The PDK used here is IHP SG13G2 with a modified .lib file: the timing, capacitance and power values were changed, while the .lef, .gds and wire RC files are unchanged. All results below are for the modified .lib, and differ from what the original PDK gives.

$ cat config.mk
export PLATFORM = ihp-sg13g2
export DESIGN_NAME = vc_allocator
export DESIGN_NICKNAME = d
export VERILOG_FILES = /design/src/rtl/params_noc.sv /design/src/rtl/round_robin_arbiter.sv /design/src/rtl/vc_allocator.sv
export SDC_FILE = /design/constraint.sdc
export NUM_CORES = 1
export LEC_CHECK = 0
export BUFFER_PORTS_ARGS = -buffer_cell sg13g2_buf_2
export CAP_MARGIN = 20
export CORE_UTILIZATION = 55
export CTS_BUF_LIST = sg13g2_buf_8
export CTS_CLUSTER_SIZE = 5
export DETAILED_ROUTE_END_ITERATION = 10
export LIB_FILES = /design/modified/sg13g2_stdcell_typ_1p20V_25C.lib
export PLACE_DENSITY = 0.75
export REMOVE_ABC_BUFFERS = 1
export SYNTH_ARGS = -nofsm -noshare
export SYNTH_HDL_FRONTEND = slang
export SYNTH_SLANG_ARGS = --single-unit
$ cat constraint.sdc
create_clock -name clk -period 6.45 [get_ports clk]
set_clock_uncertainty 0.1 [all_clocks]
set_input_delay 0.3225 -clock clk [delete_from_list [all_inputs] [get_ports clk]]
set_output_delay 0.3225 -clock clk [all_outputs]
set_load 0.05 [all_outputs]
$ cat src/rtl/params_noc.sv
// Router-wide constants and the output-port encoding shared by the NoC blocks.
package params_noc;

  localparam int in_Port_Cnt = 5;
  localparam int VC_NUM      = 4;
  localparam int REQ_CNT     = in_Port_Cnt * VC_NUM;

  // Output-port encoding produced by route computation.
  typedef enum logic [2:0] {
    LOCAL = 3'd0,
    NORTH = 3'd1,
    SOUTH = 3'd2,
    EAST  = 3'd3,
    WEST  = 3'd4
  } inout_Port;

  typedef inout_Port port_t;

  localparam int PORT_W = $bits(port_t);

endpackage

$ cat src/rtl/round_robin_arbiter.sv
// Round-robin arbiter: grants the first request at or after its pointer,
// wrapping at N-1 -> 0, and moves the pointer past the winner when enabled.
module round_robin_arbiter #(
  parameter int N = 20
) (
  input  logic         clk,
  input  logic         rst_n,
  input  logic [N-1:0] req,
  output logic [N-1:0] grant,
  input  logic         update_en
);

  localparam int PTR_W = (N > 1) ? $clog2(N) : 1;

  logic [PTR_W-1:0] r_ptr;
  logic [N-1:0]     w_hi;
  logic [PTR_W-1:0] w_idx;
  logic             w_found;

  // Requests at or above the pointer take priority over the wrapped ones.
  always_comb begin
    for (int j = 0; j < N; j++) begin
      w_hi[j] = req[j] && (PTR_W'(j) >= r_ptr);
    end
  end

  // Pick the lowest upper-half request, else the lowest wrapped request.
  always_comb begin
    // NOTE: every signal gets a default before any branch so no latch is inferred.
    grant   = '0;
    w_idx   = '0;
    w_found = 1'b0;
    for (int j = 0; j < N; j++) begin
      if (!w_found && w_hi[j]) begin
        w_found  = 1'b1;
        w_idx    = PTR_W'(j);
        grant[j] = 1'b1;
      end
    end
    for (int j = 0; j < N; j++) begin
      if (!w_found && req[j]) begin
        w_found  = 1'b1;
        w_idx    = PTR_W'(j);
        grant[j] = 1'b1;
      end
    end
  end

  // Advance the pointer to one past the winner only when the grant is used.
  always_ff @(posedge clk or negedge rst_n) begin
    // NOTE: non-blocking assignments so every flop samples pre-edge values.
    if (!rst_n) begin
      r_ptr <= '0;
    end else if (update_en && w_found) begin
      r_ptr <= (w_idx == PTR_W'(N - 1)) ? '0 : w_idx + 1'b1;
    end
  end

endmodule

$ cat src/rtl/vc_allocator.sv
// Virtual-channel allocator: per output port, picks one requesting input VC
// round-robin and hands it the lowest free downstream VC of that port.
module vc_allocator
  import params_noc::*;
#(
  parameter int vc_Num = VC_NUM
) (
  input  logic                                                 clk,
  input  logic                                                 rst_n,
  input  logic [in_Port_Cnt-1:0][vc_Num-1:0]                   vc_req_i,
  input  logic [in_Port_Cnt-1:0][vc_Num-1:0][PORT_W-1:0]       out_port_i,
  input  logic [in_Port_Cnt-1:0][vc_Num-1:0]                   release_i,
  output logic [in_Port_Cnt-1:0][vc_Num-1:0]                   vc_grant_o,
  output logic [in_Port_Cnt-1:0][vc_Num-1:0][$clog2(vc_Num)-1:0] vc_assigned_o,
  output logic [in_Port_Cnt-1:0][vc_Num-1:0]                   vc_busy_o
);

  localparam int VC_W  = $clog2(vc_Num);
  localparam int REQ_N = in_Port_Cnt * vc_Num;

  // Requester k = ip*vc_Num + vc falls out of the packed layout directly.
  logic [REQ_N-1:0]                   w_req_flat;
  logic [REQ_N-1:0][PORT_W-1:0]       w_port_flat;
  logic [in_Port_Cnt-1:0][REQ_N-1:0]  w_cand;
  logic [in_Port_Cnt-1:0][REQ_N-1:0]  w_arb_gnt;
  logic [in_Port_Cnt-1:0]             w_free_any;
  logic [in_Port_Cnt-1:0][VC_W-1:0]   w_free_vc;
  logic [in_Port_Cnt-1:0][vc_Num-1:0] w_set;
  logic [REQ_N-1:0]                   w_gnt_flat;
  logic [REQ_N-1:0][VC_W-1:0]         w_asg_flat;
  logic [in_Port_Cnt-1:0][vc_Num-1:0] r_busy;

  assign w_req_flat  = vc_req_i;
  assign w_port_flat = out_port_i;

  // Candidate decode: requester k competes for output o when it targets o.
  // Port codes outside the encoding match no output and are never granted.
  always_comb begin
    for (int o = 0; o < in_Port_Cnt; o++) begin
      for (int k = 0; k < REQ_N; k++) begin
        w_cand[o][k] = w_req_flat[k] && (w_port_flat[k] == PORT_W'(o));
      end
    end
  end

  // Lowest-index free downstream VC per output (scan downward, last hit wins).
  always_comb begin
    for (int o = 0; o < in_Port_Cnt; o++) begin
      w_free_any[o] = 1'b0;
      w_free_vc[o]  = '0;
      for (int v = vc_Num - 1; v >= 0; v--) begin
        if (!r_busy[o][v]) begin
          w_free_any[o] = 1'b1;
          w_free_vc[o]  = VC_W'(v);
        end
      end
    end
  end

  // One arbiter per output; its pointer only moves when a VC was handed out.
  for (genvar o = 0; o < in_Port_Cnt; o++) begin : g_arb
    round_robin_arbiter #(
      .N (REQ_N)
    ) u_arb (
      .clk       (clk),
      .rst_n     (rst_n),
      .req       (w_cand[o]),
      .grant     (w_arb_gnt[o]),
      .update_en (w_free_any[o])
    );
  end

  // Merge per-output winners into per-requester grants and busy-set pulses.
  // Each requester targets one output, so at most one output grants it.
  always_comb begin
    w_gnt_flat = '0;
    w_asg_flat = '0;
    w_set      = '0;
    for (int o = 0; o < in_Port_Cnt; o++) begin
      if (w_free_any[o]) begin
        w_gnt_flat = w_gnt_flat | w_arb_gnt[o];
        for (int k = 0; k < REQ_N; k++) begin
          if (w_arb_gnt[o][k]) begin
            w_asg_flat[k] = w_free_vc[o];
          end
        end
        if (|w_arb_gnt[o]) begin
          w_set[o][w_free_vc[o]] = 1'b1;
        end
      end
    end
  end

  // Grants are combinational but held at zero while reset is asserted.
  assign vc_grant_o    = rst_n ? w_gnt_flat : '0;
  assign vc_assigned_o = rst_n ? w_asg_flat : '0;

  // Occupancy: a release drops a held VC; a new grant only ever claims a free
  // one, so a release aimed at it is meaningless and the set wins.
  always_ff @(posedge clk or negedge rst_n) begin
    if (!rst_n) begin
      r_busy <= '0;
    end else begin
      r_busy <= (r_busy & ~release_i) | w_set;
    end
  end

  assign vc_busy_o = r_busy;

endmodule

$ cat ihp-sg13g2_excerpts/config.mk
# Excerpt of ihp-sg13g2/config.mk
# The design's config.mk overrides what is set with ?=.
export DONT_USE_CELLS += \
sg13g2_lgcp_1 \
sg13g2_sighold \
sg13g2_slgcp_1 \
sg13g2_dfrbp_2
export IO_PLACER_V ?= Metal2
export IO_PLACER_H ?= Metal3
export CORE_MARGIN ?= 17.5
export PLACE_DENSITY ?= 0.65
export MIN_ROUTING_LAYER    ?= Metal2
export MAX_ROUTING_LAYER    ?= Metal5
$ cat ihp-sg13g2_excerpts/tech.lef
# Excerpt of ihp-sg13g2/lef/sg13g2_tech.lef
LAYER Metal2
  TYPE ROUTING ;
  DIRECTION VERTICAL ;
  PITCH 0.48 ;
  WIDTH 0.20 ;
END Metal2
LAYER Metal3
  TYPE ROUTING ;
  DIRECTION HORIZONTAL ;
  PITCH 0.42 ;
  WIDTH 0.20 ;
END Metal3
LAYER Metal4
  TYPE ROUTING ;
  DIRECTION VERTICAL ;
  PITCH 0.48 ;
  WIDTH 0.20 ;
END Metal4
LAYER Metal5
  TYPE ROUTING ;
  DIRECTION HORIZONTAL ;
  PITCH 0.42 ;
  WIDTH 0.20 ;
END Metal5
# Excerpt of ihp-sg13g2/lef/sg13g2_stdcell.lef
SITE CoreSite
  CLASS CORE ;
  SIZE 0.48 BY 3.78 ;
END CoreSite
$ cat ihp-sg13g2_excerpts/setRC.tcl
# Excerpt of ihp-sg13g2/setRC.tcl
# kohm/um and pF/um, for estimates until the routed wires are extracted.
set_layer_rc -layer Metal2 -resistance 2.53519E-03 -capacitance 1.69121E-04
set_layer_rc -layer Metal3 -resistance 1.54329E-03 -capacitance 1.82832E-04
set_layer_rc -layer Metal4 -resistance 6.31424E-04 -capacitance 1.66454E-04
set_layer_rc -layer Metal5 -resistance 6.84051E-04 -capacitance 8.57431E-05
set_wire_rc -signal -resistance 2.07259E-03 -capacitance 1.73072E-04
set_wire_rc -clock -resistance 2.48603E-03 -capacitance 1.44812E-04
$ cat ihp-sg13g2_excerpts/modified/cells.lib
/* Modified .lib (not the original IHP SG13G2 values) */
/* Excerpt of the modified library that the flow read. It holds, for a selection of cell families,
   the type with the most total area after synthesis of the first run. It also covers part of the
   worst setup path after synthesis of the first run. Delay tables are given for some arcs of that
   path, cut to the rows and columns near its slews and loads. Of an arc's conditions, only those
   that set its delay on the path are kept. Further tables are examples, with their first few index
   points only. Everything else is left out. */
/* /design/modified/sg13g2_stdcell_typ_1p20V_25C.lib (modified) */
library (sg13g2_stdcell_typ_1p20V_25C) {
  delay_model : table_lookup;
  capacitive_load_unit (1,pf);
  leakage_power_unit : "1pW";
  time_unit : "1ns";
  voltage_unit : "1V";
  nom_voltage : 1.2;
  power_lut_template (POWER_7x7ds1) {
    variable_1 : input_transition_time;
    variable_2 : total_output_net_capacitance;
  }
  lu_table_template (TIMING_DELAY_7x7ds1) {
    variable_1 : input_net_transition;
    variable_2 : total_output_net_capacitance;
  }
  power_lut_template (passive_POWER_7x1ds1) {
    variable_1 : input_transition_time;
  }
  cell (sg13g2_a21oi_1) {
    area : 9.072;
    cell_leakage_power : 44.646;
    pin (Y) {
      direction : "output";
      function : "!((A1*A2)+B1)";
      internal_power () {
        related_pin : "B1";
        rise_power (POWER_7x7ds1) {
          index_1 ("0.0186, 0.0966");
          index_2 ("0.001, 0.0234");
          values ( \
            "0.00169768, 0.0020364", \
            "0.00165268, 0.00184801" \
          );
        }
      }
    }
    pin (A1) {
      direction : "input";
      capacitance : 0.00397837;
    }
    pin (A2) {
      direction : "input";
      capacitance : 0.00402533;
    }
    pin (B1) {
      direction : "input";
      capacitance : 0.00379934;
    }
  }
  cell (sg13g2_a221oi_1) {
    area : 14.5152;
    pin (Y) {
      direction : "output";
      function : "!((A1*A2)+(B1*B2)+C1)";
      timing () {
        related_pin : "B2";
        timing_sense : negative_unate;
        timing_type : combinational;
        when : "(A1 * !A2 * B1 * !C1)";
        cell_rise (TIMING_DELAY_7x7ds1) {
          index_1 ("0.0966, 0.174");
          index_2 ("0.001, 0.0234, 0.039");
          values ( \
            "0.26027, 0.644797, 0.907586", \
            "0.300804, 0.695891, 0.959" \
          );
        }
      }
    }
    pin (A1) {
      direction : "input";
      capacitance : 0.00391585;
    }
    pin (A2) {
      direction : "input";
      capacitance : 0.00396326;
    }
    pin (B1) {
      direction : "input";
      capacitance : 0.00386038;
    }
    pin (B2) {
      direction : "input";
      capacitance : 0.00398718;
    }
    pin (C1) {
      direction : "input";
      capacitance : 0.00376979;
    }
  }
  cell (sg13g2_and2_1) {
    area : 9.072;
    cell_leakage_power : 49.5396;
    pin (X) {
      direction : "output";
      function : "(A*B)";
      timing () {
        related_pin : "B";
        timing_sense : positive_unate;
        timing_type : combinational;
        cell_fall (TIMING_DELAY_7x7ds1) {
          index_1 ("0.0966, 0.174, 0.3294, 0.6408");
          index_2 ("0.001, 0.0234");
          values ( \
            "0.160654, 0.255778", \
            "0.199422, 0.296771", \
            "0.25445, 0.357537", \
            "0.329909, 0.444061" \
          );
        }
      }
    }
    pin (A) {
      direction : "input";
      capacitance : 0.00249171;
    }
    pin (B) {
      direction : "input";
      capacitance : 0.0024854;
    }
  }
  cell (sg13g2_buf_1) {
    area : 7.2576;
    cell_leakage_power : 59.5712;
    pin (X) {
      direction : "output";
      function : "A";
    }
    pin (A) {
      direction : "input";
      capacitance : 0.00226339;
    }
  }
  cell (sg13g2_buf_4) {
    area : 14.5152;
    pin (X) {
      direction : "output";
      function : "A";
      timing () {
        related_pin : "A";
        timing_sense : positive_unate;
        timing_type : combinational;
        cell_rise (TIMING_DELAY_7x7ds1) {
          index_1 ("0.0186, 0.0966");
          index_2 ("0.001, 0.0936");
          values ( \
            "0.138182, 0.28562", \
            "0.219496, 0.36924" \
          );
        }
      }
    }
    pin (A) {
      direction : "input";
      capacitance : 0.00370215;
    }
  }
  cell (sg13g2_dfrbpq_1) {
    area : 48.9888;
    cell_leakage_power : 311.415;
    pin (Q) {
      direction : "output";
      function : "IQ";
      timing () {
        related_pin : "CLK";
        timing_sense : non_unate;
        timing_type : rising_edge;
        cell_rise (TIMING_DELAY_7x7ds1) {
          index_1 ("0.0186, 0.0966");
          index_2 ("0.001, 0.0234, 0.039");
          values ( \
            "0.168817, 0.23928, 0.286062", \
            "0.209394, 0.280478, 0.327385" \
          );
        }
      }
    }
    pin (CLK) {
      direction : "input";
      capacitance : 0.00351749;
      internal_power () {
        rise_power (passive_POWER_7x1ds1) {
          index_1 ("0.0186, 0.0966");
          values ( \
            "0.0086165, 0.00831519" \
          );
        }
      }
    }
    pin (D) {
      direction : "input";
      capacitance : 0.00180292;
    }
    pin (RESET_B) {
      direction : "input";
      capacitance : 0.00646006;
    }
    ff (IQ,IQN) {
      clear : "RESET_B'";
      clocked_on : "CLK";
      next_state : "D";
    }
  }
  cell (sg13g2_inv_1) {
    area : 5.4432;
    cell_leakage_power : 35.9118;
    pin (Y) {
      direction : "output";
      function : "!(A)";
      timing () {
        related_pin : "A";
        timing_sense : negative_unate;
        timing_type : combinational;
        cell_rise (TIMING_DELAY_7x7ds1) {
          index_1 ("0.0186, 0.0966, 0.174");
          index_2 ("0.001, 0.0234");
          values ( \
            "0.0320809, 0.132439", \
            "0.0621401, 0.198711", \
            "0.0771565, 0.251207" \
          );
        }
      }
    }
    pin (A) {
      direction : "input";
      capacitance : 0.0031542;
    }
  }
  cell (sg13g2_mux2_1) {
    area : 18.144;
    cell_leakage_power : 145.34;
    pin (X) {
      direction : "output";
      function : "(!S*A0)+(S*A1)";
      timing () {
        related_pin : "A0";
        timing_sense : positive_unate;
        timing_type : combinational;
        cell_rise (TIMING_DELAY_7x7ds1) {
          index_1 ("0.0186, 0.0966, 0.174");
          index_2 ("0.001, 0.0234");
          values ( \
            "0.130641, 0.247419", \
            "0.189366, 0.306694", \
            "0.229328, 0.348133" \
          );
        }
      }
    }
    pin (A0) {
      direction : "input";
      capacitance : 0.00411521;
    }
    pin (A1) {
      direction : "input";
      capacitance : 0.00426922;
    }
    pin (S) {
      direction : "input";
      capacitance : 0.00747446;
    }
  }
  cell (sg13g2_nand2_1) {
    area : 7.2576;
    cell_leakage_power : 34.9356;
    pin (Y) {
      direction : "output";
      function : "!(A*B)";
      internal_power () {
        related_pin : "B";
        rise_power (POWER_7x7ds1) {
          index_1 ("0.0186, 0.0966, 0.174");
          index_2 ("0.001, 0.0234, 0.039");
          values ( \
            "0.00168797, 0.00181564, 0.00179428", \
            "0.00155596, 0.00169785, 0.00170234", \
            "0.00165664, 0.00164448, 0.00167659" \
          );
        }
      }
    }
    pin (A) {
      direction : "input";
      capacitance : 0.00354969;
    }
    pin (B) {
      direction : "input";
      capacitance : 0.00366309;
    }
  }
  cell (sg13g2_nand4_1) {
    area : 10.8864;
    pin (Y) {
      direction : "output";
      function : "!(A*B*C*D)";
      timing () {
        related_pin : "B";
        timing_sense : negative_unate;
        timing_type : combinational;
        cell_fall (TIMING_DELAY_7x7ds1) {
          index_1 ("0.0186, 0.0966, 0.174, 0.3294");
          index_2 ("0.001, 0.0234");
          values ( \
            "0.116094, 0.406193", \
            "0.15828, 0.458397", \
            "0.188324, 0.5079", \
            "0.231734, 0.59793" \
          );
        }
      }
    }
    pin (A) {
      direction : "input";
      capacitance : 0.00353137;
    }
    pin (B) {
      direction : "input";
      capacitance : 0.00370272;
    }
    pin (C) {
      direction : "input";
      capacitance : 0.00372576;
    }
    pin (D) {
      direction : "input";
      capacitance : 0.00368919;
    }
  }
  cell (sg13g2_nor2_1) {
    area : 7.2576;
    cell_leakage_power : 45.6079;
    pin (Y) {
      direction : "output";
      function : "!(A+B)";
      timing () {
        related_pin : "B";
        timing_sense : negative_unate;
        timing_type : combinational;
        cell_rise (TIMING_DELAY_7x7ds1) {
          index_1 ("0.174, 0.3294, 0.6408");
          index_2 ("0.0234, 0.039, 0.0648");
          values ( \
            "0.41615, 0.577155, 0.838878", \
            "0.518964, 0.696615, 0.966662", \
            "0.67348, 0.893052, 1.20108" \
          );
        }
      }
    }
    pin (A) {
      direction : "input";
      capacitance : 0.0035576;
    }
    pin (B) {
      direction : "input";
      capacitance : 0.0034153;
    }
  }
  cell (sg13g2_o21ai_1) {
    area : 9.072;
    cell_leakage_power : 78.5168;
    pin (Y) {
      direction : "output";
      function : "!((A1+A2)*B1)";
      timing () {
        related_pin : "B1";
        timing_sense : negative_unate;
        timing_type : combinational;
        when : "(!A1 * A2)";
        cell_rise (TIMING_DELAY_7x7ds1) {
          index_1 ("0.174, 0.3294");
          index_2 ("0.001, 0.0234, 0.039");
          values ( \
            "0.0700138, 0.205464, 0.270201", \
            "0.089888, 0.270565, 0.349364" \
          );
        }
      }
    }
    pin (A1) {
      direction : "input";
      capacitance : 0.00407958;
    }
    pin (A2) {
      direction : "input";
      capacitance : 0.00404213;
    }
    pin (B1) {
      direction : "input";
      capacitance : 0.00388365;
    }
  }
  cell (sg13g2_or2_1) {
    area : 9.072;
    cell_leakage_power : 45.958;
    pin (X) {
      direction : "output";
      function : "(A+B)";
      timing () {
        related_pin : "A";
        timing_sense : positive_unate;
        timing_type : combinational;
        cell_rise (TIMING_DELAY_7x7ds1) {
          index_1 ("0.0186, 0.0966");
          index_2 ("0.001, 0.0234");
          values ( \
            "0.065949, 0.143139", \
            "0.109431, 0.187233" \
          );
        }
      }
    }
    pin (A) {
      direction : "input";
      capacitance : 0.00266625;
    }
    pin (B) {
      direction : "input";
      capacitance : 0.00248089;
    }
  }
  cell (sg13g2_xnor2_1) {
    area : 14.5152;
    cell_leakage_power : 81.8021;
    pin (Y) {
      direction : "output";
      function : "!(A^B)";
      timing () {
        related_pin : "A";
        timing_sense : non_unate;
        timing_type : combinational;
        cell_rise (TIMING_DELAY_7x7ds1) {
          index_1 ("0.0186, 0.0966");
          index_2 ("0.001, 0.0234");
          values ( \
            "0.0777864, 0.266573", \
            "0.117171, 0.312574" \
          );
        }
      }
    }
    pin (A) {
      direction : "input";
      capacitance : 0.00730833;
    }
    pin (B) {
      direction : "input";
      capacitance : 0.0066148;
    }
  }
}
(results with the modified .lib)
# ---- Cells and area after synthesis of the first run, for the excerpt's cell types
# lib_cell count area_um2
set synth_cells_by_type {}
lappend synth_cells_by_type {dfrbpq_1 45 2204.5}
lappend synth_cells_by_type {nand2_1 193 1400.7}
lappend synth_cells_by_type {a21oi_1 147 1333.6}
lappend synth_cells_by_type {buf_1 175 1270.1}
lappend synth_cells_by_type {nor2_1 168 1219.3}
lappend synth_cells_by_type {o21ai_1 134 1215.6}
lappend synth_cells_by_type {a221oi_1 72 1045.1}
lappend synth_cells_by_type {nand4_1 95 1034.2}
lappend synth_cells_by_type {and2_1 105 952.6}
lappend synth_cells_by_type {buf_4 39 566.1}
lappend synth_cells_by_type {or2_1 35 317.5}
lappend synth_cells_by_type {inv_1 50 272.2}
lappend synth_cells_by_type {mux2_1 14 254.0}
lappend synth_cells_by_type {xnor2_1 6 87.1}
lappend synth_cells_by_type {{other types (24)} 739 7946.6}
lappend synth_cells_by_type {{all cells} 2017 21119.2}

# ---- Slew, load and delay along the worst setup path after synthesis of the first run
# Ideal clock, no wire load.
dict set report synth_path_start {
  path_type {input to output}
  input_arrival_ns 0.3225
}
# lib_cell arc edges input_transition_ns output_load_pF arc_delay_ns
set synth_arcs {}
lappend synth_arcs {nor2b_1 {B_N -> Y} {fall -> fall} 0.0000 0.0022 0.0949}
lappend synth_arcs {buf_1 {A -> X} {fall -> fall} 0.0370 0.0276 0.2445}
lappend synth_arcs {and2_1 {B -> X} {fall -> fall} 0.1803 0.0022 0.2070}
lappend synth_arcs {buf_1 {A -> X} {fall -> fall} 0.0396 0.0147 0.1864}
lappend synth_arcs {a221oi_1 {B2 -> Y} {fall -> rise} 0.1068 0.0061 0.3537}
lappend synth_arcs {a21o_1 {A1 -> X} {rise -> rise} 0.2845 0.0027 0.3325}
lappend synth_arcs {buf_2 {A -> X} {rise -> rise} 0.0710 0.0178 0.2092}
lappend synth_arcs {buf_4 {A -> X} {rise -> rise} 0.0963 0.0380 0.2791}
lappend synth_arcs {nand4_1 {B -> Y} {rise -> fall} 0.1103 0.0078 0.2556}
lappend synth_arcs {a21oi_1 {A1 -> Y} {fall -> rise} 0.2296 0.0228 0.4792}
lappend synth_arcs {a22oi_1 {A1 -> Y} {rise -> fall} 0.4334 0.0038 0.3049}
lappend synth_arcs {o21ai_1 {B1 -> Y} {fall -> rise} 0.2191 0.0039 0.0948}
lappend synth_arcs {a221oi_1 {C1 -> Y} {rise -> fall} 0.1023 0.0033 0.1127}
lappend synth_arcs {nor2_1 {B -> Y} {fall -> rise} 0.2240 0.0500 0.7283}
dict set report synth_capture {
  arrival_ns 4.2054
  required_time_ns 6.0275
  slack_ns 1.8221
}

(results with the modified .lib)
==> results.sh, run 1 <==
export IMPL_outcome="finished, final reports clean"
export IMPL_hold_viol=0
export IMPL_hold_worst_slack_ns=0.0585
export IMPL_crit_required_ns=6.03
export IMPL_clock_sinks=45
export IMPL_clock_latency_ns=0.42
export IMPL_ir_drop_v=0.00332
export IMPL_powerDensity_nw_per_um2=134
export IMPL_worst_setup_path_start_kind="input pin"
export IMPL_ys_seq_elements=45
export IMPL_grt_ovfl_total=0
export IMPL_cp_common_cell="buf_2"
export IMPL_drt_iter0_markers=2176
export IMPL_max_slew_margin_pct=47.2
export IMPL_grtUsagemetal4_pct=4.20
export IMPL_synth_comb_area_leader="simple AND/OR/NAND/NOR gates"
export IMPL_drc_errors=0
export IMPL_antenna_found_initial=0
export IMPL_crit_arrival_ns=5.79
export IMPL_synth_xor_area_share_pct=0.550
export IMPL_core_um2=37700
export IMPL_drt_first_pass_iters=8
export IMPL_vias_per_cell=7.87
export IMPL_io_pins=182
export IMPL_wl_per_cell_um=35.9
export IMPL_min_period_ns=6.22
export IMPL_well_tap_count=0
export IMPL_synth_top_area_share_pct=10.4
export IMPL_gp_congestion=0.719
export IMPL_dp_hpwl_mm=61.8
export IMPL_cpPeakStageDelay_ns=0.67
export IMPL_fillCellCount=2311
export IMPL_yosys_area_top_type="dfrbpq_1"
export IMPL_p_leak_nw=743
export IMPL_cp_cell_sequence="buf_2, nor2b_2, buf_2, buf_1, nand3_1, a221oi_1, a21oi_2, nand4_1, nor2_2, a22oi_1, nand2b_1, o21ai_1, a21oi_1, a21oi_1, buf_2"
export IMPL_ys_top_cells_by_count="nand2_1, buf_1, nor2_1, a21oi_1, o21ai_1"
export IMPL_synth_seq_area_share_pct=10.4
export IMPL_setup_viol=0
export IMPL_nets=2142
export IMPL_synth_compound_gate_area_share_pct=25.4
export IMPL_max_cap_violations=0
export IMPL_grt_util_all_layers_pct=17.4
export IMPL_muxShareOfSynthArea_pct=1.20
export IMPL_synthSimpleGateAreaFrac_pct=46.2
export IMPL_fmax_mhz=161
export IMPL_yosys_warnings=1
export IMPL_grt_util_metal3_pct=28.6
export IMPL_fp_dieW_um=231
export IMPL_rows=51
export IMPL_tritoncts="built"
export IMPL_fin_crit_sh_pct=96.4
export IMPL_crit_type="in -> out"
export IMPL_synth_area_leaders="dfrbpq_1, nand2_1, a21oi_1"
export IMPL_synthFlopType="dfrbpq_1"
export IMPL_fin_util_pct=56.0
export IMPL_layout_drive_gt1_share_pct=12.2
export IMPL_drv_slew=0
export IMPL_grt_pass1_vias=14600
export IMPL_hold_path_class="in -> reg"
export IMPL_endpoint_kind="output port"
export IMPL_cts_made_buffers=9
export IMPL_io_buffers=181
export IMPL_rr_worst_depth=14
export IMPL_synth_avg_cell_area_um2=10.5
export IMPL_grtUsagemetal2_pct=36.8
export IMPL_whs_path_depth=2
export IMPL_crit_fanout=8
export IMPL_synthCells=2017
export IMPL_fanout_violations=0
export IMPL_pre_cts_ws_ns=0.161
export IMPL_fp_dieH_um=231
export IMPL_ant_nets=0
export IMPL_syn_area_um2=21100
export IMPL_worst_pin_slew_ns=1.32
export IMPL_vias=16100
export IMPL_clkTransAtPathRegs_ns=0.09
export IMPL_synthMostInstantiatedCell="nand2_1"
export IMPL_clk_path_buf_depth=2
export IMPL_clock_root_buffer="buf_8"
export IMPL_diodes=0
export IMPL_grt_pass1_wl_mm=106
export IMPL_start_util_pct=56.1
export IMPL_htreeDepth=3
export IMPL_busiest_layer="Metal2"
export IMPL_crit_slowest_cell="a22oi_1"
export IMPL_grt_start_max_net_pins=9
export IMPL_area_growth_pct=-0.0689
export IMPL_wirelength_mm=73.3
export IMPL_die_area_um2=53300
export IMPL_ys_types=38
export IMPL_worst_slack_ns=0.234
==> sequential cells by signal, summed over array words and instances, names as in the netlist <==
| signal | count |
|---|---|
| vc_busy_o | 20 |
| g_arb.u_arb.r_ptr | 25 |
==> path summary, 6_finish.rpt <==
check | endpoint | slack (ns) | start
min | vc_busy_o[4]$_DFF_PN0_ | 0.06 | release_i[4]
min reg2reg | g_arb[3].u_arb.r_ptr[1]$_DFFE_PN0P_ | 0.27 | g_arb[3].u_arb.r_ptr[1]$_DFFE_PN0P_
max reg2reg | g_arb[3].u_arb.r_ptr[2]$_DFFE_PN0P_ | 0.46 | g_arb[3].u_arb.r_ptr[2]$_DFFE_PN0P_
max in group asynchronous | g_arb[1].u_arb.r_ptr[2]$_DFFE_PN0P_ | 3.51 | rst_n
max | vc_grant_o[2] | 0.23 | vc_req_i[4]
min in group asynchronous | vc_busy_o[3]$_DFF_PN0_ | 0.21 | rst_n
==> routing by layer <==
metal   wire length [um]  share of wire [%]
Metal5              2520                3.4
Metal4             12200                 17
Metal3             32300                 44
Metal2             26300                 36
==> worst max-delay path, delay by kind of cell <==
kind | cells | cell delay (ns)
buffers and inverters | 4 | 1.24
AOI/OAI and AO/OA | 6 | 2.52
and+or+nand+nor | 5 | 1.69
==> power breakdown <==
part	switching [W]	internal (W)	total (W)
registers	0.000131	0.000432	0.000563
clock network	0.000102	0.0000956	0.000199
logic	0.00150	0.000561	0.00206
==> metrics by stage <==
step / power, W / setup TNS [ns] / area (um^2) / std cells
after floorplan: 0.00186 / 0 / 18000 / 1683
after global placement: 0.00247 / 0 / 20800 / 2019
after detailed placement: 0.00251 / 0 / 20800 / 2019
after CTS: 0.00271 / 0 / 21000 / 2031
after global routing: 0.00296 / -0.0172 / 21100 / 2041
final: 0.00282 / 0 / 21100 / 2041
==> placed cells by master, fill, tap and decap left out, types with 53 or more instances in the layout <==
cell type  synthesis  routed
nand3_1          104     104
nand2b_1          67      67
nand4_1           95      95
buf_1            175     159
a21oi_1          147     146
a22oi_1          108     108
nor2b_1           74      71
and2_1           105     105
nand2_1          193     193
buf_2            107     187
nor2_1           168     168
a221oi_1          72      72
nor3_1            61      59
o21ai_1          134     134
inv_1             50      53
==> layout make-up <==
| cell class | count | area (um^2) | area share, % |
|---|---|---|---|
| clock inverters | 3 | 16.3 | 0.0774 |
| clock buffers | 9 | 212 | 1.01 |
| multi-input cells | 1587 | 15500 | 73.6 |
| repair buffers | 346 | 2850 | 13.5 |
| flip-flops and latches | 45 | 2200 | 10.4 |
| inverters | 51 | 279 | 1.32 |
==> timing repair <==
action / CTS / global route
gates resized for setup: 0 / 7
hold buffers: 0 / 0
setup endpoints to repair: 0 / 23
setup buffers: 0 / 10
==> cell families (layout without fill, tap and decap cells) <==
logic type / Yosys count / in the layout
xor+xnor: 8 / 8
simple gates: 1058 / 1058
flops: 45 / 45
mux: 14 / 14
compound gates: 507 / 507
buf+inv: 385 / 409
(Power assumes the default switching activity.)
==> run 2: changes to the inputs <==
Settings changed: BUFFER_PORTS_ARGS -buffer_cell sg13g2_buf_2 to not set, DONT_BUFFER_PORTS set to 1, PLACE_DENSITY 0.75 to 0.7.
(results with the modified .lib)
==> results.sh, run 2 (synthesized netlist as in run 1, its figures left out) <==
export IMPL_max_slew_margin_pct=50.0
export IMPL_worst_slack_ns=-0.00615
export IMPL_grt_util_all_layers_pct=17.4
export IMPL_final_common_cell="buf_1"
export IMPL_well_tap_count=0
export IMPL_fp_dieW_um=231
export IMPL_wl_metal2_mm=25.7
export IMPL_regMostFlops="g_arb.u_arb.r_ptr"
export IMPL_hold_viol=0
export IMPL_highest_layer="Metal5"
export IMPL_wl_per_cell_um=38.1
export IMPL_place_area_um2=19400
export IMPL_htreeDepth=3
export IMPL_outcome="finished, violations left"
export IMPL_fanout_violations=0
export IMPL_area_growth_pct=-4.64
export IMPL_fin_crit_sh_pct=100
export IMPL_fmax_mhz=155
export IMPL_worst_setup_path_start_kind="flip-flop"
export IMPL_crit_arrival_ns=6.03
export IMPL_rsz0062_at_grt="yes"
export IMPL_gp_congestion=0.697
export IMPL_drt_iter0_markers=2102
export IMPL_wirelength_mm=73.4
export IMPL_powerDensity_nw_per_um2=136
export IMPL_antenna_found_initial=0
export IMPL_dp_hpwl_mm=61.2
export IMPL_path_delay_family="compound AO/OA/AOI/OAI gates"
export IMPL_ir_drop_v=0.00513
export IMPL_crit_required_ns=6.03
export IMPL_vias=15800
export IMPL_clock_latency_ns=0.44
export IMPL_ff2ff_setup_slack_ns=0.52
export IMPL_violations="negative setup slack"
export IMPL_layout_drive_gt1_share_pct=3.11
export IMPL_drt_first_pass_iters=5
export IMPL_diodes=0
export IMPL_cp_cell_sequence="buf_1, nand2_1, nand3_1, nand3b_1, a221oi_1, nand3_1, a21oi_1, a221oi_1, a21oi_1, buf_1"
export IMPL_tritoncts="built"
export IMPL_endpoint_kind="output port"
export IMPL_ant_nets=0
export IMPL_crit_fanout=7
export IMPL_grt_pass1_vias=14400
export IMPL_fillCellCount=2385
export IMPL_nets=2030
export IMPL_io_buffers=0
export IMPL_start_util_pct=56.1
export IMPL_min_period_ns=6.46
export IMPL_io_pins=182
export IMPL_clock_sinks=45
export IMPL_core_um2=37700
export IMPL_crit_buf_inv=2
export IMPL_drc_errors=0
export IMPL_max_cap_violations=0
export IMPL_die_area_um2=53300
export IMPL_cts_made_buffers=9
export IMPL_clk_path_buf_depth=2
export IMPL_crit_slowest_cell="a21oi_1"
export IMPL_worst_pin_slew_ns=1.25
export IMPL_fp_dieH_um=231
export IMPL_cpPeakStageDelay_ns=0.96
export IMPL_setup_tns_ns=-0.00615
export IMPL_crit_type="reg -> out"
export IMPL_largest_reg_flops=25
export IMPL_clkTransAtPathRegs_ns=0.08
export IMPL_hold_path_class="in -> reg"
export IMPL_mostFrequentLayoutCells="buf_1, nand2_1, nor2_1, a21oi_1, o21ai_1"
export IMPL_p_leak_nw=777
export IMPL_clock_root_buffer="buf_8"
export IMPL_rows=51
export IMPL_setup_viol=1
export IMPL_grt_start_max_net_pins=19
export IMPL_drv_slew=0
export IMPL_stdcell_area_um2=20100
export IMPL_grt_ovfl_total=0
export IMPL_dr_wl_metal4_mm=12.7
export IMPL_vias_per_cell=8.21
export IMPL_route_metal3_wl_mm=32.7
export IMPL_grt_pass1_wl_mm=105
[run 2: changes by cell type in the layout (fill, tap and decap cells not counted)]
| cell | delta |
|---|---|
| buf_2 | -184 |
| buf_1 | +50 |
| dlygate4sd3_1 | +22 |
| nor2b_1 | +3 |
| nor2b_2 | -3 |
| nor3_1 | +1 |
| nor3_2 | -1 |
[run 2: report_power, final]
part	switching [W]	internal [W]
combinational	0.00137	0.000518
clock	0.000109	0.0000959
sequential	0.000220	0.000432
total	0.00170	0.00105
[run 2: metrics by stage]
stage                     setup slack (ns)  hold slack [ns]  utilization, %  cells  total power [W]
after global placement               0.661            0.276            51.6   1881          0.00240
after floorplan                      0.785            0.305               -   1683          0.00186
after CTS                           0.0921           0.0527            53.2   1915          0.00265
after detailed placement             0.488            0.273            51.6   1881          0.00243
final                             -0.00615           0.0580            53.5   1929          0.00275
after global routing                -0.188           0.0405            53.5   1929          0.00289
[run 2: final cells by class]
cell class                 instances  area [um^2]  area share, %
inverter                          51          279           1.39
clock buffer                       9          212           1.05
sequential                        45         2200           10.9
multi-input combinational       1587        15500           77.1
timing repair buffer             234         1900           9.45
clock inverter                     3         16.3         0.0811
[run 2: final timing paths]
path / startpoint / endpoint / cells after the start
max in group asynchronous: rst_n / g_arb[0].u_arb.r_ptr[4]$_DFFE_PN0P_ / 3
worst max-delay path: g_arb[2].u_arb.r_ptr[2]$_DFFE_PN0P_ / vc_assigned_o[10] / 10
min in group asynchronous: rst_n / vc_busy_o[7]$_DFF_PN0_ / 2
worst max register to register: g_arb[2].u_arb.r_ptr[2]$_DFFE_PN0P_ / g_arb[2].u_arb.r_ptr[0]$_DFFE_PN0P_ / 11
worst min-delay path: release_i[16] / vc_busy_o[16]$_DFF_PN0_ / 2
worst min register to register: g_arb[3].u_arb.r_ptr[3]$_DFFE_PN0P_ / g_arb[3].u_arb.r_ptr[3]$_DFFE_PN0P_ / 2
[run 2: repair_timing]
item | in CTS | in global routing
setup buffers | 0 | 7
hold endpoints to repair | 37 | 0
hold buffers | 22 | 0
gates resized for setup | 0 | 3
setup endpoints to repair | 0 | 31
[run 2: metal layers]
layer | GRT usage [%] | vias to the layer above
Metal1 | - | 6910
Metal2 | 36.0 | 7077
Metal3 | 28.9 | 1659
Metal4 | 4.84 | 194
Metal5 | 1.11 | -
==> run 3: changes to the inputs <==
Settings changed: ABC_AREA set to 1, PLACE_DENSITY 0.7 to 0.69.
Clock period 6.45 ns to 6.5 ns, I/O delays scaled along.
(results with the modified .lib)
==> results.sh, run 3 <==
export IMPL_ys_seq_elements=45
export IMPL_path_depth=32
export IMPL_fp_dieH_um=220
export IMPL_r2r_end="g_arb[4].u_arb.r_ptr[3]$_DFFE_PN0P_"
export IMPL_synth_seq_area_share_pct=11.7
export IMPL_layout_drive_gt1_share_pct=13.9
export IMPL_busiest_layer="Metal2"
export IMPL_synth_area_leaders="nand2_1, o21ai_1, dfrbpq_1"
export IMPL_ir_drop_v=0.00809
export IMPL_drv_slew=0
export IMPL_mostFrequentLayoutCells="nand2_1, buf_1, o21ai_1, inv_1, nand3_1"
export IMPL_clk_path_buf_depth=2
export IMPL_yosys_warnings=1
export IMPL_core_um2=33500
export IMPL_clkTransAtPathRegs_ns=0.08
export IMPL_regMostFlops="g_arb.u_arb.r_ptr"
export IMPL_wirelength_mm=68.9
export IMPL_antenna_found_initial=0
export IMPL_max_slew_margin_pct=51.9
export IMPL_syn_area_um2=18900
export IMPL_nets=2410
export IMPL_htreeDepth=3
export IMPL_setup_viol=47
export IMPL_start_util_pct=56.3
export IMPL_io_buffers=0
export IMPL_hold_path_class="in -> async"
export IMPL_grtUsagemetal4_pct=4.74
export IMPL_area_growth_pct=15.9
export IMPL_synthFlopType="dfrbpq_1"
export IMPL_grt_pass1_wl_mm=98.3
export IMPL_max_cap_violations=0
export IMPL_rows=48
export IMPL_crit_required_ns=6.69
export IMPL_fillCellCount=1906
export IMPL_grt_ovfl_total=0
export IMPL_grt_util_all_layers_pct=17.9
export IMPL_crit_slowest_cell="nand4_1"
export IMPL_cts_made_buffers=9
export IMPL_clock_sinks=45
export IMPL_place_inst=2024
export IMPL_synthCells=2025
export IMPL_drc_errors=0
export IMPL_drt_iter0_markers=1970
export IMPL_ant_nets=0
export IMPL_diodes=0
export IMPL_drt_first_pass_iters=5
export IMPL_cpPeakStageDelay_ns=0.39
export IMPL_min_period_ns=7.06
export IMPL_powerDensity_nw_per_um2=139
export IMPL_p_leak_nw=556
export IMPL_fin_crit_sh_pct=109
export IMPL_outcome="finished, violations left"
export IMPL_rr_startpoint="g_arb[4].u_arb.r_ptr[3]$_DFFE_PN0P_"
export IMPL_fp_dieW_um=220
export IMPL_crit_arrival_ns=7.24
export IMPL_crit_fanout=7
export IMPL_crit_type="reg -> reg"
export IMPL_hold_viol=45
export IMPL_gp_congestion=0.619
export IMPL_rsz0062_at_grt="yes"
export IMPL_grtUsagemetal2_pct=41.3
export IMPL_final_common_cell="nand2_1"
export IMPL_clock_root_buffer="buf_8"
export IMPL_well_tap_count=0
export IMPL_largest_reg_flops=25
export IMPL_dp_hpwl_mm=52.5
export IMPL_pre_cts_ws_ns=-0.194
export IMPL_ys_top_cells_by_count="nand2_1, inv_1, o21ai_1, nand3_1, nor2_1"
export IMPL_tritoncts="built"
export IMPL_synth_avg_cell_area_um2=9.31
export IMPL_path_delay_family="simple AND/OR/NAND/NOR gates"
export IMPL_fmax_mhz=142
export IMPL_die_area_um2=48500
export IMPL_vias_per_cell=6.84
export IMPL_worst_slack_ns=-0.555
export IMPL_io_pins=182
export IMPL_cts_hold_buf=20
export IMPL_clock_latency_ns=0.42
export IMPL_rr_worst_depth=32
export IMPL_hold_worst_slack_ns=-0.0714
export IMPL_fanout_violations=0
export IMPL_wl_per_cell_um=29.8
export IMPL_synth_top_area_share_pct=16.3
export IMPL_vias=15800
export IMPL_endpoint_kind="flip-flop"
export IMPL_grt_start_max_net_pins=106
export IMPL_ys_types=40
export IMPL_finalPower_w=0.00304
export IMPL_ff2ff_setup_slack_ns=-0.56
export IMPL_yosys_area_top_type="nand2_1"
export IMPL_grt_util_metal3_pct=27.0
export IMPL_worst_setup_path_start_kind="flip-flop"
export IMPL_cp_common_cell="or4_1"
export IMPL_worst_pin_slew_ns=1.21
export IMPL_stdcell_count=2309
export IMPL_synthMostInstantiatedCell="nand2_1"
export IMPL_grt_pass1_vias=13800
export IMPL_crit_buf_inv=10
export IMPL_violations="negative hold slack, negative setup slack"
## run 3: changes by cell type after synthesis, sizes merged, moves of 40 or more
cell,previous run,this run
a21oi,156,28
a221oi,72,1
a22oi,108,4
and2,105,7
buf,334,144
inv,51,398
nand2,194,442
nand3,104,146
nand4,95,41
nor2b,78,22
o21ai,134,326
or4,12,52
## run 3: timing repair
action | in CTS | in global routing
hold endpoints to repair | 29 | 9
pin swaps | 58 | 134
endpoints found under the setup margin | 40 | 104
setup buffers | 188 | 102
resized for setup | 57 | 215
## run 3: worst max path at each step
stage	from	end	slack, ns
2_1_floorplan	g_arb[1].u_arb.r_ptr[4]$_DFFE_PN0P_	vc_assigned_o[32]	0.37
3_3_place_gp	vc_req_i[8]	vc_assigned_o[36]	0.0005
3_5_place_dp	vc_req_i[8]	vc_assigned_o[37]	-0.19
4_1_cts	g_arb[4].u_arb.r_ptr[4]$_DFFE_PN0P_	vc_assigned_o[37]	-0.06
5_1_grt	g_arb[4].u_arb.r_ptr[3]$_DFFE_PN0P_	g_arb[4].u_arb.r_ptr[3]$_DFFE_PN0P_	-0.85
6_report	g_arb[4].u_arb.r_ptr[3]$_DFFE_PN0P_	g_arb[4].u_arb.r_ptr[3]$_DFFE_PN0P_	-0.56
## run 3: final cells by class
class / instances / area, um^2 / share of cell area [%]
repair buffers: 416 / 3630 / 16.6
clock buffers: 9 / 212 / 0.971
multi-input cells: 1438 / 13300 / 60.7
clock inverters: 3 / 16.3 / 0.0747
inverters: 398 / 2500 / 11.4
flip-flops and latches: 45 / 2230 / 10.2
## run 3: power by group
group	total [W]	switching, W	internal, W
clock network	0.000193	0.0000982	0.0000948
registers	0.000633	0.000200	0.000433
logic	0.00221	0.00152	0.000696
total	0.00304	0.00181	0.00122
## run 3: stage by stage
step           utilization, %  area [um^2]  TNS (ns)
2_1_floorplan               -        17300         0
3_3_place_gp             55.2        18500         0
3_5_place_dp             55.2        18500     -1.27
4_1_cts                  61.4        20600    -0.191
5_1_grt                  65.2        21900    -35.21
6_report                 65.2        21900    -12.56
## run 3: routing by layer
metal	wire length [um]	part of all wire, %
Metal5	843	1.2
Metal4	12200	18
Metal3	28800	42
Metal2	27000	39
## run 3: worst reg2reg max path, delay by kind of cell, from the launching register on
| kind | cells | stage delay [ns] |
|---|---|---|
| flip-flops | 1 | 0.24 |
| AO/OA/AOI/OAI | 3 | 0.51 |
| AND/OR/NAND/NOR | 19 | 4.12 |
| buffers and inverters | 10 | 1.94 |
## run 3: cells by family (layout without fill, tap and decap cells)
logic type	count (synthesis)	after routing	synth area share, %
AO/OA/AOI/OAI	388	388	19.3
buffers and inverters	542	826	20.1
flip-flops	45	45	11.7
AND/OR/NAND/NOR	1043	1043	48.3
XOR/XNOR	7	7	0.539
